**src/rtl/fetch_ctrl.sv**
```systemverilog
// fetch_ctrl: instruction fetch controller with a small FIFO fetch buffer.
// It fetches sequential words from a combinational instruction memory,
// starting at a given pc. It delivers them in order on a valid/ready
// output and stops after the word at LAST_ADDR has been fetched and
// drained. A redirect flushes the buffer and refetches from a new pc.
// Ports:
//   clk, reset          rising-edge clock, synchronous active-high reset
//   start, start_pc     begin fetching at start_pc (IDLE only)
//   redirect, redirect_pc  flush the buffer and refetch from redirect_pc
//   imem_addr/imem_instr   word-aligned memory address and its read data
//   out_valid/out_ready    head of the buffer and consumer handshake
//   out_pc, out_instr      address and word at the buffer head
//   busy, done             not-IDLE flag; one-cycle completion pulse
//   fetch_count            instructions delivered since the last start
module fetch_ctrl #(
  parameter int unsigned DEPTH     = 2,
  parameter logic [7:0]  LAST_ADDR = 8'd76
) (
  input  logic        clk,
  input  logic        reset,
  input  logic        start,
  input  logic [7:0]  start_pc,
  input  logic        redirect,
  input  logic [7:0]  redirect_pc,
  output logic [7:0]  imem_addr,
  input  logic [31:0] imem_instr,
  output logic        out_valid,
  input  logic        out_ready,
  output logic [7:0]  out_pc,
  output logic [31:0] out_instr,
  output logic        busy,
  output logic        done,
  output logic [7:0]  fetch_count
);

  localparam int unsigned PTR_W = $clog2(DEPTH);
  localparam int unsigned CNT_W = PTR_W + 1;

  typedef enum logic [1:0] {
    S_IDLE = 2'd0,
    S_RUN  = 2'd1,
    S_END  = 2'd2
  } state_t;

  typedef struct packed {
    logic [7:0]  pc;
    logic [31:0] instr;
  } entry_t;

  state_t           state_q, state_d;
  logic [7:0]       pc_q, pc_d;
  entry_t           fifo_q [DEPTH];
  logic [PTR_W-1:0] rd_q, wr_q;
  logic [CNT_W-1:0] cnt_q;
  logic [7:0]       fcnt_q;
  logic             done_q, done_d;
  logic             push, pop, flush, clr_fcnt, full;

  // The low address bits are ignored by design; the name keeps them out of lint.
  logic unused_low_bits;
  assign unused_low_bits = ^{start_pc[1:0], redirect_pc[1:0]};

  assign full = (cnt_q == CNT_W'(DEPTH));
  assign pop  = out_valid & out_ready;

  // Next-state, pc and buffer-control decode.
  always_comb begin
    state_d  = state_q;
    pc_d     = pc_q;
    push     = 1'b0;
    flush    = 1'b0;
    clr_fcnt = 1'b0;
    done_d   = 1'b0;
    case (state_q)
      S_IDLE: begin
        // Redirect acts as a start and its pc wins over start_pc.
        if (redirect) begin
          pc_d     = {redirect_pc[7:2], 2'b00};
          clr_fcnt = 1'b1;
          state_d  = S_RUN;
        end else if (start) begin
          pc_d     = {start_pc[7:2], 2'b00};
          clr_fcnt = 1'b1;
          state_d  = S_RUN;
        end
      end
      S_RUN: begin
        if (redirect) begin
          flush = 1'b1;
          pc_d  = {redirect_pc[7:2], 2'b00};
        end else if (!full || pop) begin
          push = 1'b1;
          pc_d = pc_q + 8'd4;
          if (pc_q == LAST_ADDR) begin
            state_d = S_END;
          end
        end
      end
      S_END: begin
        if (redirect) begin
          flush   = 1'b1;
          pc_d    = {redirect_pc[7:2], 2'b00};
          state_d = S_RUN;
        end else if (cnt_q == CNT_W'(pop)) begin
          // Buffer empties on this edge: finish and pulse done.
          state_d = S_IDLE;
          done_d  = 1'b1;
        end
      end
      default: state_d = S_IDLE;
    endcase
  end

  // State, pc, buffer and counters.
  always_ff @(posedge clk) begin
    if (reset) begin
      state_q <= S_IDLE;
      pc_q    <= 8'd0;
      rd_q    <= '0;
      wr_q    <= '0;
      cnt_q   <= '0;
      fcnt_q  <= 8'd0;
      done_q  <= 1'b0;
      for (int i = 0; i < DEPTH; i++) begin
        fifo_q[i] <= '0;
      end
    end else begin
      state_q <= state_d;
      pc_q    <= pc_d;
      done_q  <= done_d;

      if (clr_fcnt) begin
        fcnt_q <= 8'd0;
      end else if (pop) begin
        fcnt_q <= fcnt_q + 8'd1;
      end

      if (flush) begin
        rd_q  <= '0;
        wr_q  <= '0;
        cnt_q <= '0;
      end else begin
        if (pop) begin
          rd_q <= rd_q + PTR_W'(1);
        end
        if (push) begin
          fifo_q[wr_q] <= '{pc: pc_q, instr: imem_instr};
          wr_q         <= wr_q + PTR_W'(1);
        end
        cnt_q <= cnt_q + CNT_W'(push) - CNT_W'(pop);
      end
    end
  end

  assign imem_addr   = {pc_q[7:2], 2'b00};
  assign out_valid   = (cnt_q != '0);
  assign out_pc      = fifo_q[rd_q].pc;
  assign out_instr   = fifo_q[rd_q].instr;
  assign busy        = (state_q != S_IDLE);
  assign done        = done_q;
  assign fetch_count = fcnt_q;

endmodule

```
**config.mk**
```make
export PLATFORM = ihp-sg13g2
export DESIGN_NAME = fetch_ctrl
export DESIGN_NICKNAME = d
export VERILOG_FILES = /design/src/rtl/fetch_ctrl.sv
export SDC_FILE = /design/constraint.sdc
export NUM_CORES = 1
export LEC_CHECK = 0
export BUFFER_PORTS_ARGS = -buffer_cell sg13g2_buf_2
export CORE_MARGIN = 20
export CORE_UTILIZATION = 38
export DETAILED_ROUTE_END_ITERATION = 16
export GPL_ROUTABILITY_DRIVEN = 0
export SETUP_SLACK_MARGIN = 0.02
export SYNTH_ARGS = -nofsm -noshare
export SYNTH_HDL_FRONTEND = slang
export SYNTH_SLANG_ARGS = --single-unit
```
**constraint.sdc**
```tcl
create_clock -name clk -period 1.5 [get_ports clk]
set_input_delay 0.225 -clock clk [delete_from_list [all_inputs] [get_ports clk]]
set_output_delay 0.225 -clock clk [all_outputs]
set_load 0.01 [all_outputs]
```
==> results.yml, run 1 <==
layout:
  fin_cells: 833
  fin_util_pct: 49.0
  antenna_cells: 0
  final_area_sq_um: 11400
  syn_to_final_growth_pct: 25.6
  drive_above_1_share_pct: 17.2
  nNetsFinal: 874
pwr:
  ir_worst_vdd_mv: 7.01
  pwr-share-clk_pct: 37.3
  power_switching_share_pct: 16.3
  pwr-share-comb_pct: 6.0
  p_sw_mw: 1.06
  leakage_nw: 794
  p_int_mw: 5.42
  powerDensity_nw_per_um2: 566
  seq_power_share_pct: 56.7
sta:
  grt_setup_unrepaired: "no"
  setup_tns_ns: 0
  fin_worst_hold_slack_ns: 0.0896
  min_period_ns: 1.33
  maxSlewViolCount: 0
  finalSetupViolCount: 0
  fin_crit_sh_pct: 88.9
  fin_worst_skew_ns: 0.00352
  drv_fanout: 1
  worst_pin_slew_ns: 0.295
  fmax_mhz: 750
  hold_viol_final: 0
  slew_headroom_pct: 88.2
clock_network:
  cts_tree: "built"
  cts-root-buf: "buf_8"
  cts_sinks: 98
  clk_path_buf_depth: 2
  htreeDepth: 4
  clk_latency_ns: 0.30
  clk_pin_slew_ns: 0.03
  cts_buffers: 17
grt:
  grt_pass1_wl_mm: 26.4
  first_global_vias: 4301
  antenna_found_initial: 0
  overflow: 0
  grt_max_degree: 17
  grt_usage_pct: 6.08
status:
  run_status: "finished with violations"
  violations: "fanout limit"
placed_design:
  dpl_cell_area_sq_um: 10600
  placed_cells: 802
  numPortBuffers: 103
  hpwl_mm: 13.3
synthesis:
  synth_warnings: 1
  synth_cell_type_count: 34
  synth_flop_cell: "dfrbpq_1"
  syn_area_sq_um: 9100
  avgSynthCellArea_sq_um: 15.3
  ys_seq_elements: 98
  synthCells: 594
  seq_area_frac_synth_pct: 52.7
worst_setup_path:
  endpoint: "out_instr[28]"
  cp-start-kind: "flop"
  r2r-end: "fifo_q[0][30]$_SDFFCE_PN0P_"
  crit_path_max_incr_delay_ns: 0.24
  critPathSlowestCell: "dfrbpq_1"
  cp_max_fo: 8
  crit_required_ns: 1.27
  worstPathArrival_ns: 1.11
  r2r_start: "state_q[1]$_SDFFE_PP0P_"
  crit_chain: "buf_2 > buf_1 > nand2_1 > o21ai_1 > buf_2"
  path_class: "flop to output port"
  ff2ff_setup_slack_ns: 0.18
  cp-end-kind: "output port"
  path_common_cell: "buf_2"
  worst-r2r-cell-count: 7
routing:
  dr.pass1.iters: 4
  vias: 4092
  via_per_inst: 4.91
  ant_nets: 0
  post-route-drc-count: 0
  routed_wirelength_mm: 16.8
  drt_iter0_drc: 163
  post_drt_wl_per_cell_um: 20.2
flow_run:
  cap_violations: 0
worst_hold_path:
  min_path_type: "input pin to flop"
die:
  dieHeight_um: 195
  tapcell.inserted: 0
  die_area_sq_um: 37900
  rows: 40
  io_pins: 112
  start_util_pct: 39.0
  die_w_um: 195
  core-area_sq_um: 23400
[synth_stat cells (4+ instances only)]
master | number | area (sq um)
buf_2 | 7 | 63.5
nor3_1 | 6 | 54.4
a21o_1 | 4 | 50.8
or2_1 | 5 | 45.4
o21ai_1 | 130 | 1180
and2_1 | 4 | 36.3
nor2b_1 | 4 | 36.3
mux2_1 | 4 | 72.6
buf_8 | 13 | 307
a21oi_1 | 8 | 72.6
nor2_1 | 20 | 145
nand2_1 | 127 | 922
inv_1 | 89 | 484
xor2_1 | 5 | 72.6
xnor2_1 | 9 | 131
dfrbpq_1 | 98 | 4800
a22oi_1 | 6 | 65.1
buf_1 | 22 | 160
nand2b_1 | 4 | 36.3
nand3b_1 | 4 | 50.8
[layout by cell type, fill, tap and decap left out, types with 4 or more instances in the layout]
cell      netlist  final
tiehi           1     98
a21o_1          4      4
or2_1           5      5
and2_1          4      4
a22oi_1         6      6
tielo           1      4
nor2_1         20     20
buf_16          0     16
buf_2           7    115
xnor2_1         9      9
nand3b_1        4      4
mux2_1          4      4
nand2b_1        4      4
nor3_1          6      6
buf_1          22     34
xor2_1          5      5
nand2_1       127    127
o21ai_1       130    130
nor2b_1         4      4
inv_1          89    103
dfrbpq_1       98     98
a21oi_1         8      8
[state kept, by name, indices dropped and copies added (netlist names), named ones only]
name / count
cnt_q: 2
done: 1
fetch_count: 8
fifo_q: 76
pc_q: 6
rd_q: 1
state_q: 2
wr_q: 1
[layer usage]
metal / track usage [%] / routed length (um)
Metal2: 13.8 / 8620
Metal3: 10.8 / 8080
Metal4: 0 / 109
Metal5: 0 / 0
[power by group through the flow]
stage / clock [mW] / combinational (mW) / sequential [mW]
3_5_place_dp: 0 / 0.389 / 3.70
4_1_cts: 2.47 / 0.391 / 3.67
2_1_floorplan: 0 / 0.259 / 3.69
6_report: 2.42 / 0.389 / 3.67
5_1_grt: 2.57 / 0.440 / 3.67
3_3_place_gp: 0 / 0.386 / 3.70
[kinds of logic (layout without fill, tap and decap cells)]
| logic type | Yosys count | after routing | synth area share, % |
|---|---|---|---|
| compound gates | 152 | 152 | 15.7 |
| buf+inv | 134 | 273 | 11.6 |
| xor+xnor | 14 | 14 | 2.23 |
| flops | 98 | 98 | 52.7 |
| other cells | 2 | 102 | 0.159 |
| mux | 4 | 4 | 0.797 |
| simple gates | 190 | 190 | 16.8 |
[final cells by class]
type / instances / area (sq um)
sequential: 98 / 4800
tie: 102 / 740
timing repair buffer: 153 / 1360
clock buffer: 17 / 749
fill: 1421 / 11900
clock inverter: 14 / 76.2
multi-input combinational: 360 / 3230
inverter: 89 / 484
[repair_timing]
action / CTS / global route
setup buffers: 0 / 0
gates resized for setup: 0 / 4
endpoints found under the setup margin: 0 / 10
hold buffers: 0 / 0
[stage by stage]
| step | setup slack [ns] | total power, mW |
|---|---|---|
| detailed placement | 0.0553 | 4.09 |
| global placement | 0.0950 | 4.09 |
| global route | 0.0243 | 6.68 |
| floorplan | 0.429 | 3.95 |
| CTS | 0.0976 | 6.53 |
| finish | 0.166 | 6.48 |
[critical path: cells and delay by family (launching register included)]
family	cells	cell delay (ns)
flops	1	0.24
buf+inv	3	0.43
simple gates	1	0.09
compound gates	1	0.05
[worst min-delay path by stage]
| stage | start | endpoint | slack (ns) | depth (start not counted) |
|---|---|---|---|---|
| 6_report | imem_instr[27] | fifo_q[1][27]$_SDFFCE_PN0P_ | 0.09 | 3 |
| 5_1_grt | imem_instr[17] | fifo_q[0][17]$_SDFFCE_PN0P_ | 0.07 | 3 |
| 4_1_cts | imem_instr[27] | fifo_q[1][27]$_SDFFCE_PN0P_ | 0.07 | 3 |
| 3_5_place_dp | fifo_q[1][4]$_SDFFCE_PN0P_ | fifo_q[1][4]$_SDFFCE_PN0P_ | 0.29 | 2 |
| 3_3_place_gp | fifo_q[1][11]$_SDFFCE_PN0P_ | fifo_q[1][11]$_SDFFCE_PN0P_ | 0.29 | 2 |
| 2_1_floorplan | fifo_q[1][29]$_SDFFCE_PN0P_ | fifo_q[1][29]$_SDFFCE_PN0P_ | 0.28 | 2 |
Note: power is estimated with default switching activity, not from simulation.
==> run 2, diff against run 1 <==
- MAX_ROUTING_LAYER: unset -> Metal4
- PLACE_DENSITY_LB_ADDON: unset -> 0.1
==> run 2 against run 1 <==
Compared with the run above:
- the run still ends with fanout limit unresolved
- sequential power hardly changed
- total power hardly changed
- combinational power is 1% higher
- non-clock buffer count is 5 higher
- critical path depth is 2 higher
- core utilization is 0.16 points higher
- sequential share of layout area is 0.13 points lower
- largest cell class unchanged
- die area stayed put
- hold slack hardly changed
- first-iteration DRC count is 8.6% higher
==> results.yml, run 2 (synthesized netlist as in run 1, its figures left out) <==
die:
  start_util_pct: 39.0
  die_area_sq_um: 37900
  core-area_sq_um: 23400
  die_w_um: 195
  dieHeight_um: 195
  tapcell.inserted: 0
  io_pins: 112
  rows: 40
placed_design:
  hpwl_mm: 13.7
  numPortBuffers: 103
  placed_cells: 807
routing:
  drt_iter0_drc: 177
  dr.pass1.iters: 4
  routed_wirelength_mm: 17.4
  via_per_inst: 4.98
  post-route-drc-count: 0
  ant_nets: 0
  vias: 4176
  post_drt_wl_per_cell_um: 20.8
layout:
  nNetsFinal: 879
  fin_cells: 838
  drive_above_1_share_pct: 16.7
  largest_register: "fifo_q"
  layout_commonest_cell: "o21ai_1"
  largest_reg_flops: 76
  syn_to_final_growth_pct: 26.0
  final_cell_mix: "o21ai_1 (130), nand2_1 (127), buf_2 (111), inv_1 (103)"
  antenna_cells: 0
sta:
  fin_worst_skew_ns: 0.00583
  drv_fanout: 1
  finalSetupViolCount: 0
  hold_viol_final: 0
  grt_setup_unrepaired: "no"
  slew_headroom_pct: 82.8
  fmax_mhz: 743
  min_period_ns: 1.35
  worst_pin_slew_ns: 0.432
  setup_tns_ns: 0
  fin_crit_sh_pct: 89.7
  maxSlewViolCount: 0
pwr:
  powerDensity_nw_per_um2: 565
  pwr-share-clk_pct: 37.3
  leakage_nw: 787
  ir_worst_vdd_mv: 7.40
  seq_power_share_pct: 56.7
  pwr-share-comb_pct: 6.1
  p_int_mw: 5.42
  power_switching_share_pct: 16.3
  p_sw_mw: 1.06
grt:
  grt_pass1_wl_mm: 27.7
  first_global_vias: 4391
  grt_usage_pct: 8.76
  use_metal4_pct: 0
  busiest_layer: "Metal2"
  grt_max_degree: 17
  grtUsagemetal2_pct: 16.0
  antenna_found_initial: 0
  overflow: 0
  metal3_usage_pct: 9.95
flow_run:
  cap_violations: 0
clock_network:
  cts-root-buf: "buf_8"
  clk_pin_slew_ns: 0.03
  htreeDepth: 4
  cts_sinks: 98
  cts_buffers: 17
  cts_hold_buf: 0
  clk_latency_ns: 0.30
  cts_tree: "built"
  clk_path_buf_depth: 2
  postCtsSetupBuffers: 0
worst_setup_path:
  cp-end-kind: "flop"
  worstSetupStartpoint: "state_q[1]$_SDFFE_PP0P_"
  crit_required_ns: 1.68
  critPathSlowestCell: "dfrbpq_1"
  ff2ff_setup_slack_ns: 0.15
  cp_max_fo: 8
  crit_chain: "nor2_2 > nand2_2 > nor2_2 > a21o_2 > buf_4 > buf_1 > o21ai_1"
  crit_path_max_incr_delay_ns: 0.23
  worstPathArrival_ns: 1.52
  path_class: "flop to flop"
  worst-r2r-cell-count: 7
  r2r-end: "fifo_q[0][24]$_SDFFCE_PN0P_"
  r2r_start: "state_q[1]$_SDFFE_PP0P_"
  path_common_cell: "nor2_2"
  cp-start-kind: "flop"
worst_hold_path:
  whs_endpoint: "fifo_q[0][9]$_SDFFCE_PN0P_"
  holdPathStages: 3
  min_from: "imem_instr[9]"
  min_path_type: "input pin to flop"
status:
  run_status: "finished with violations"
  violations: "fanout limit"
-- run 2: cell types whose count changed in the layout (fill, tap and decap cells not counted) --
cell,delta
buf_4,+1
buf_2,-4
buf_1,+8
-- run 2: per-stage QoR --
stage | cell area (sq um) | power (mW) | hold WS [ns] | worst slack (ns) | utilization, %
final | 11500 | 6.48 | 0.0892 | 0.155 | 49.1
after global routing | 11500 | 6.69 | 0.0611 | 0.0203 | 49.1
after CTS | 11500 | 6.54 | 0.0609 | 0.0669 | 49.1
after detailed placement | 10600 | 4.10 | 0.289 | 0.0727 | 45.5
after global placement | 10600 | 4.09 | 0.288 | 0.0998 | 45.5
after floorplan | 9830 | 3.95 | 0.276 | 0.429 | -
-- run 2: layout make-up --
cell class | instances | area, sq um
inverter | 89 | 484
clock inverter | 14 | 76.2
sequential | 98 | 4800
tie | 102 | 740
timing repair buffer | 158 | 1390
fill | 1451 | 11900
clock buffer | 17 | 749
multi-input combinational | 360 | 3230
-- run 2: power groups by stage --
stage	clock, mW	combinational, mW	sequential [mW]
after detailed placement	0	0.392	3.70
after global routing	2.58	0.443	3.68
after global placement	0	0.388	3.70
after CTS	2.48	0.394	3.67
after floorplan	0	0.259	3.69
final	2.42	0.393	3.67
-- run 2: worst max path at each step --
stage / slack, ns / cells after the start / endpoint
after global routing: 0.02 / 5 / out_pc[6]
after detailed placement: 0.07 / 8 / fifo_q[0][6]$_SDFFCE_PN0P_
after global placement: 0.1 / 8 / fifo_q[0][15]$_SDFFCE_PN0P_
after CTS: 0.07 / 5 / out_instr[19]
after floorplan: 0.43 / 8 / fifo_q[0][34]$_SDFFCE_PN0P_
final: 0.15 / 7 / fifo_q[0][24]$_SDFFCE_PN0P_
-- run 2: critical path, delay by kind of cell, from the launching register on --
| family | cells | cell delay, ns |
|---|---|---|
| and+or+nand+nor | 3 | 0.46 |
| AOI/OAI and AO/OA | 2 | 0.25 |
| buffers and inverters | 2 | 0.29 |
| DFF | 1 | 0.23 |
-- run 2: metal layers --
layer   wire length [um]  vias to the layer above
Metal1                 -                     2330
Metal2              9510                     1808
Metal3              7730                       38
Metal4               155                        0
Metal5                 0                        -
-- run 2: what timing repair did --
item,4_1_cts,5_1_grt
endpoints found under the hold margin,0,0
resized for setup,0,6
setup endpoints to repair,0,21
==> run 3, diff against run 2 <==
- CORE_MARGIN: 20 -> unset
==> run 3 against run 2 <==
Compared with the run above:
- clock power hardly changed
- final cell count fell by 0.48%
- hold slack gained 0.0034 ns
- the run still ends with fanout limit unresolved
- critical path depth fell by 1
- combinational power decreased by 1%
- die area shrank 5.1%
- via count rose by 0.26%
- register-to-register slack about the same
- design area is 0.25% lower
- fmax is 0.74% higher
- largest cell class unchanged
- core utilization hardly changed
==> results.yml, run 3 (synthesized netlist as in run 1, its figures left out) <==
status:
  run_status: "finished with violations"
  violations: "fanout limit"
grt:
  overflow: 0
  antenna_found_initial: 0
  first_global_vias: 4413
  grt_pass1_wl_mm: 27.5
  grt_usage_pct: 9.14
  grt_max_degree: 17
routing:
  routed_wirelength_mm: 17.3
  post-route-drc-count: 0
  drt_iter0_drc: 195
  vias: 4187
  route.metal4.wl_um: 287
  post_drt_wl_per_cell_um: 20.7
  wl_metal3_mm: 7.62
  metal2Wirelength_mm: 9.39
  dr.pass1.iters: 4
  ant_nets: 0
  via_per_inst: 5.02
worst_setup_path:
  crit_path_max_incr_delay_ns: 0.23
  path_buf_inv: 1
  path_depth: 6
  worstSetupStartpoint: "cnt_q[0]$_SDFF_PP0_"
  cp-end-kind: "flop"
  r2r-end: "fifo_q[0][8]$_SDFFCE_PN0P_"
  cp-start-kind: "flop"
  endpoint: "fifo_q[0][8]$_SDFFCE_PN0P_"
  critPathSlowestCell: "dfrbpq_1"
  crit_chain: "nor2_1 > and2_1 > nor2_2 > a21o_2 > buf_1 > o21ai_1"
  r2r_start: "cnt_q[0]$_SDFF_PP0_"
  worst-r2r-cell-count: 6
  path_class: "flop to flop"
  cp_max_fo: 8
  ff2ff_setup_slack_ns: 0.16
  worstPathArrival_ns: 1.49
  critPathTopFamily: "simple AND/OR/NAND/NOR gates"
  crit_required_ns: 1.66
sta:
  maxSlewViolCount: 0
  fmax_mhz: 749
  fin_crit_sh_pct: 89.0
  grt_setup_unrepaired: "no"
  min_period_ns: 1.34
  hold_viol_final: 0
  fin_worst_skew_ns: 0.00478
  worst_slack_ns: 0.164
  worst_pin_slew_ns: 0.287
  finalSetupViolCount: 0
  slew_headroom_pct: 88.6
  drv_fanout: 1
  setup_tns_ns: 0
layout:
  drive_above_1_share_pct: 16.3
  num-fill-cells: 1430
  syn_to_final_growth_pct: 25.7
  final_cell_mix: "o21ai_1 (130), nand2_1 (127), buf_2 (108), inv_1 (103), tiehi (98)"
  antenna_cells: 0
  largest_reg_flops: 76
  layout_commonest_cell: "o21ai_1"
  nNetsFinal: 875
  largest_register: "fifo_q"
  fin_cells: 834
die:
  core-area_sq_um: 23300
  io_pins: 112
  dieHeight_um: 190
  tapcell.inserted: 0
  start_util_pct: 39.1
  die_area_sq_um: 36000
  die_w_um: 190
  rows: 40
clock_network:
  htreeDepth: 4
  cts_buffers: 17
  cts-root-buf: "buf_8"
  cts_hold_buf: 0
  cts_tree: "built"
  clk_path_buf_depth: 2
  clk_pin_slew_ns: 0.03
  clk_latency_ns: 0.30
  postCtsSetupBuffers: 0
  cts_sinks: 98
pwr:
  ir_worst_vdd_mv: 6.02
  leakage_nw: 787
  powerDensity_nw_per_um2: 566
placed_design:
  placed_cells: 803
  numPortBuffers: 103
  dp_slack_ns: 0.0885
  hpwl_mm: 13.5
worst_hold_path:
  min_path_type: "input pin to flop"
flow_run:
  cap_violations: 0
run 3: worst register-to-register path: cells and delay by family (launching register included):
| family | cells | stage delay, ns |
|---|---|---|
| simple gates | 3 | 0.42 |
| compound gates | 2 | 0.35 |
| flops | 1 | 0.23 |
| buf+inv | 1 | 0.20 |
run 3: per-stage QoR:
step	utilization (%)	area [sq um]	hold WS, ns	power [mW]
3_3_place_gp	45.6	10600	0.288	4.09
2_1_floorplan	-	9830	0.276	3.95
3_5_place_dp	45.6	10600	0.289	4.09
5_1_grt	49.1	11400	0.0592	6.70
4_1_cts	49.1	11400	0.0638	6.55
6_report	49.1	11400	0.0926	6.48
run 3: routing by layer:
| metal | vias up | share of wire, % | GRT usage, % |
|---|---|---|---|
| Metal4 | 0 | 1.7 | 0 |
| Metal1 | 2329 | - | - |
| Metal5 | - | 0 | - |
| Metal3 | 55 | 44 | 10.4 |
| Metal2 | 1803 | 54 | 16.7 |
run 3: how the worst min path moves through the flow:
stage                                  end  cells after the start                         from  slack [ns]
6_report       fifo_q[0][20]$_SDFFCE_PN0P_                      3               imem_instr[20]        0.09
5_1_grt        fifo_q[0][20]$_SDFFCE_PN0P_                      3               imem_instr[20]        0.06
2_1_floorplan  fifo_q[1][29]$_SDFFCE_PN0P_                      2  fifo_q[1][29]$_SDFFCE_PN0P_        0.28
3_3_place_gp   fifo_q[1][10]$_SDFFCE_PN0P_                      2  fifo_q[1][10]$_SDFFCE_PN0P_        0.29
3_5_place_dp   fifo_q[1][14]$_SDFFCE_PN0P_                      2  fifo_q[1][14]$_SDFFCE_PN0P_        0.29
4_1_cts        fifo_q[0][20]$_SDFFCE_PN0P_                      3               imem_instr[20]        0.06
run 3: timing repair:
action	4_1_cts	5_1_grt
hold endpoints to repair	0	0
setup endpoints to repair	0	12
resized for setup	0	1
run 3: power by group:
| group | internal, mW | switching [mW] |
|---|---|---|
| sequential | 3.64 | 0.0298 |
| combinational | 0.152 | 0.236 |
| clock | 1.62 | 0.800 |
run 3: final cells by class:
type	count	area, sq um	area share [%]
Clock buffer	17	749	6.55
Clock inverter	14	76.2	0.666
Inverter	89	484	4.23
Multi-Input combinational cell	360	3230	28.2
Sequential cell	98	4800	42.0
Tie cell	102	740	6.47
Timing Repair Buffer	154	1360	11.9
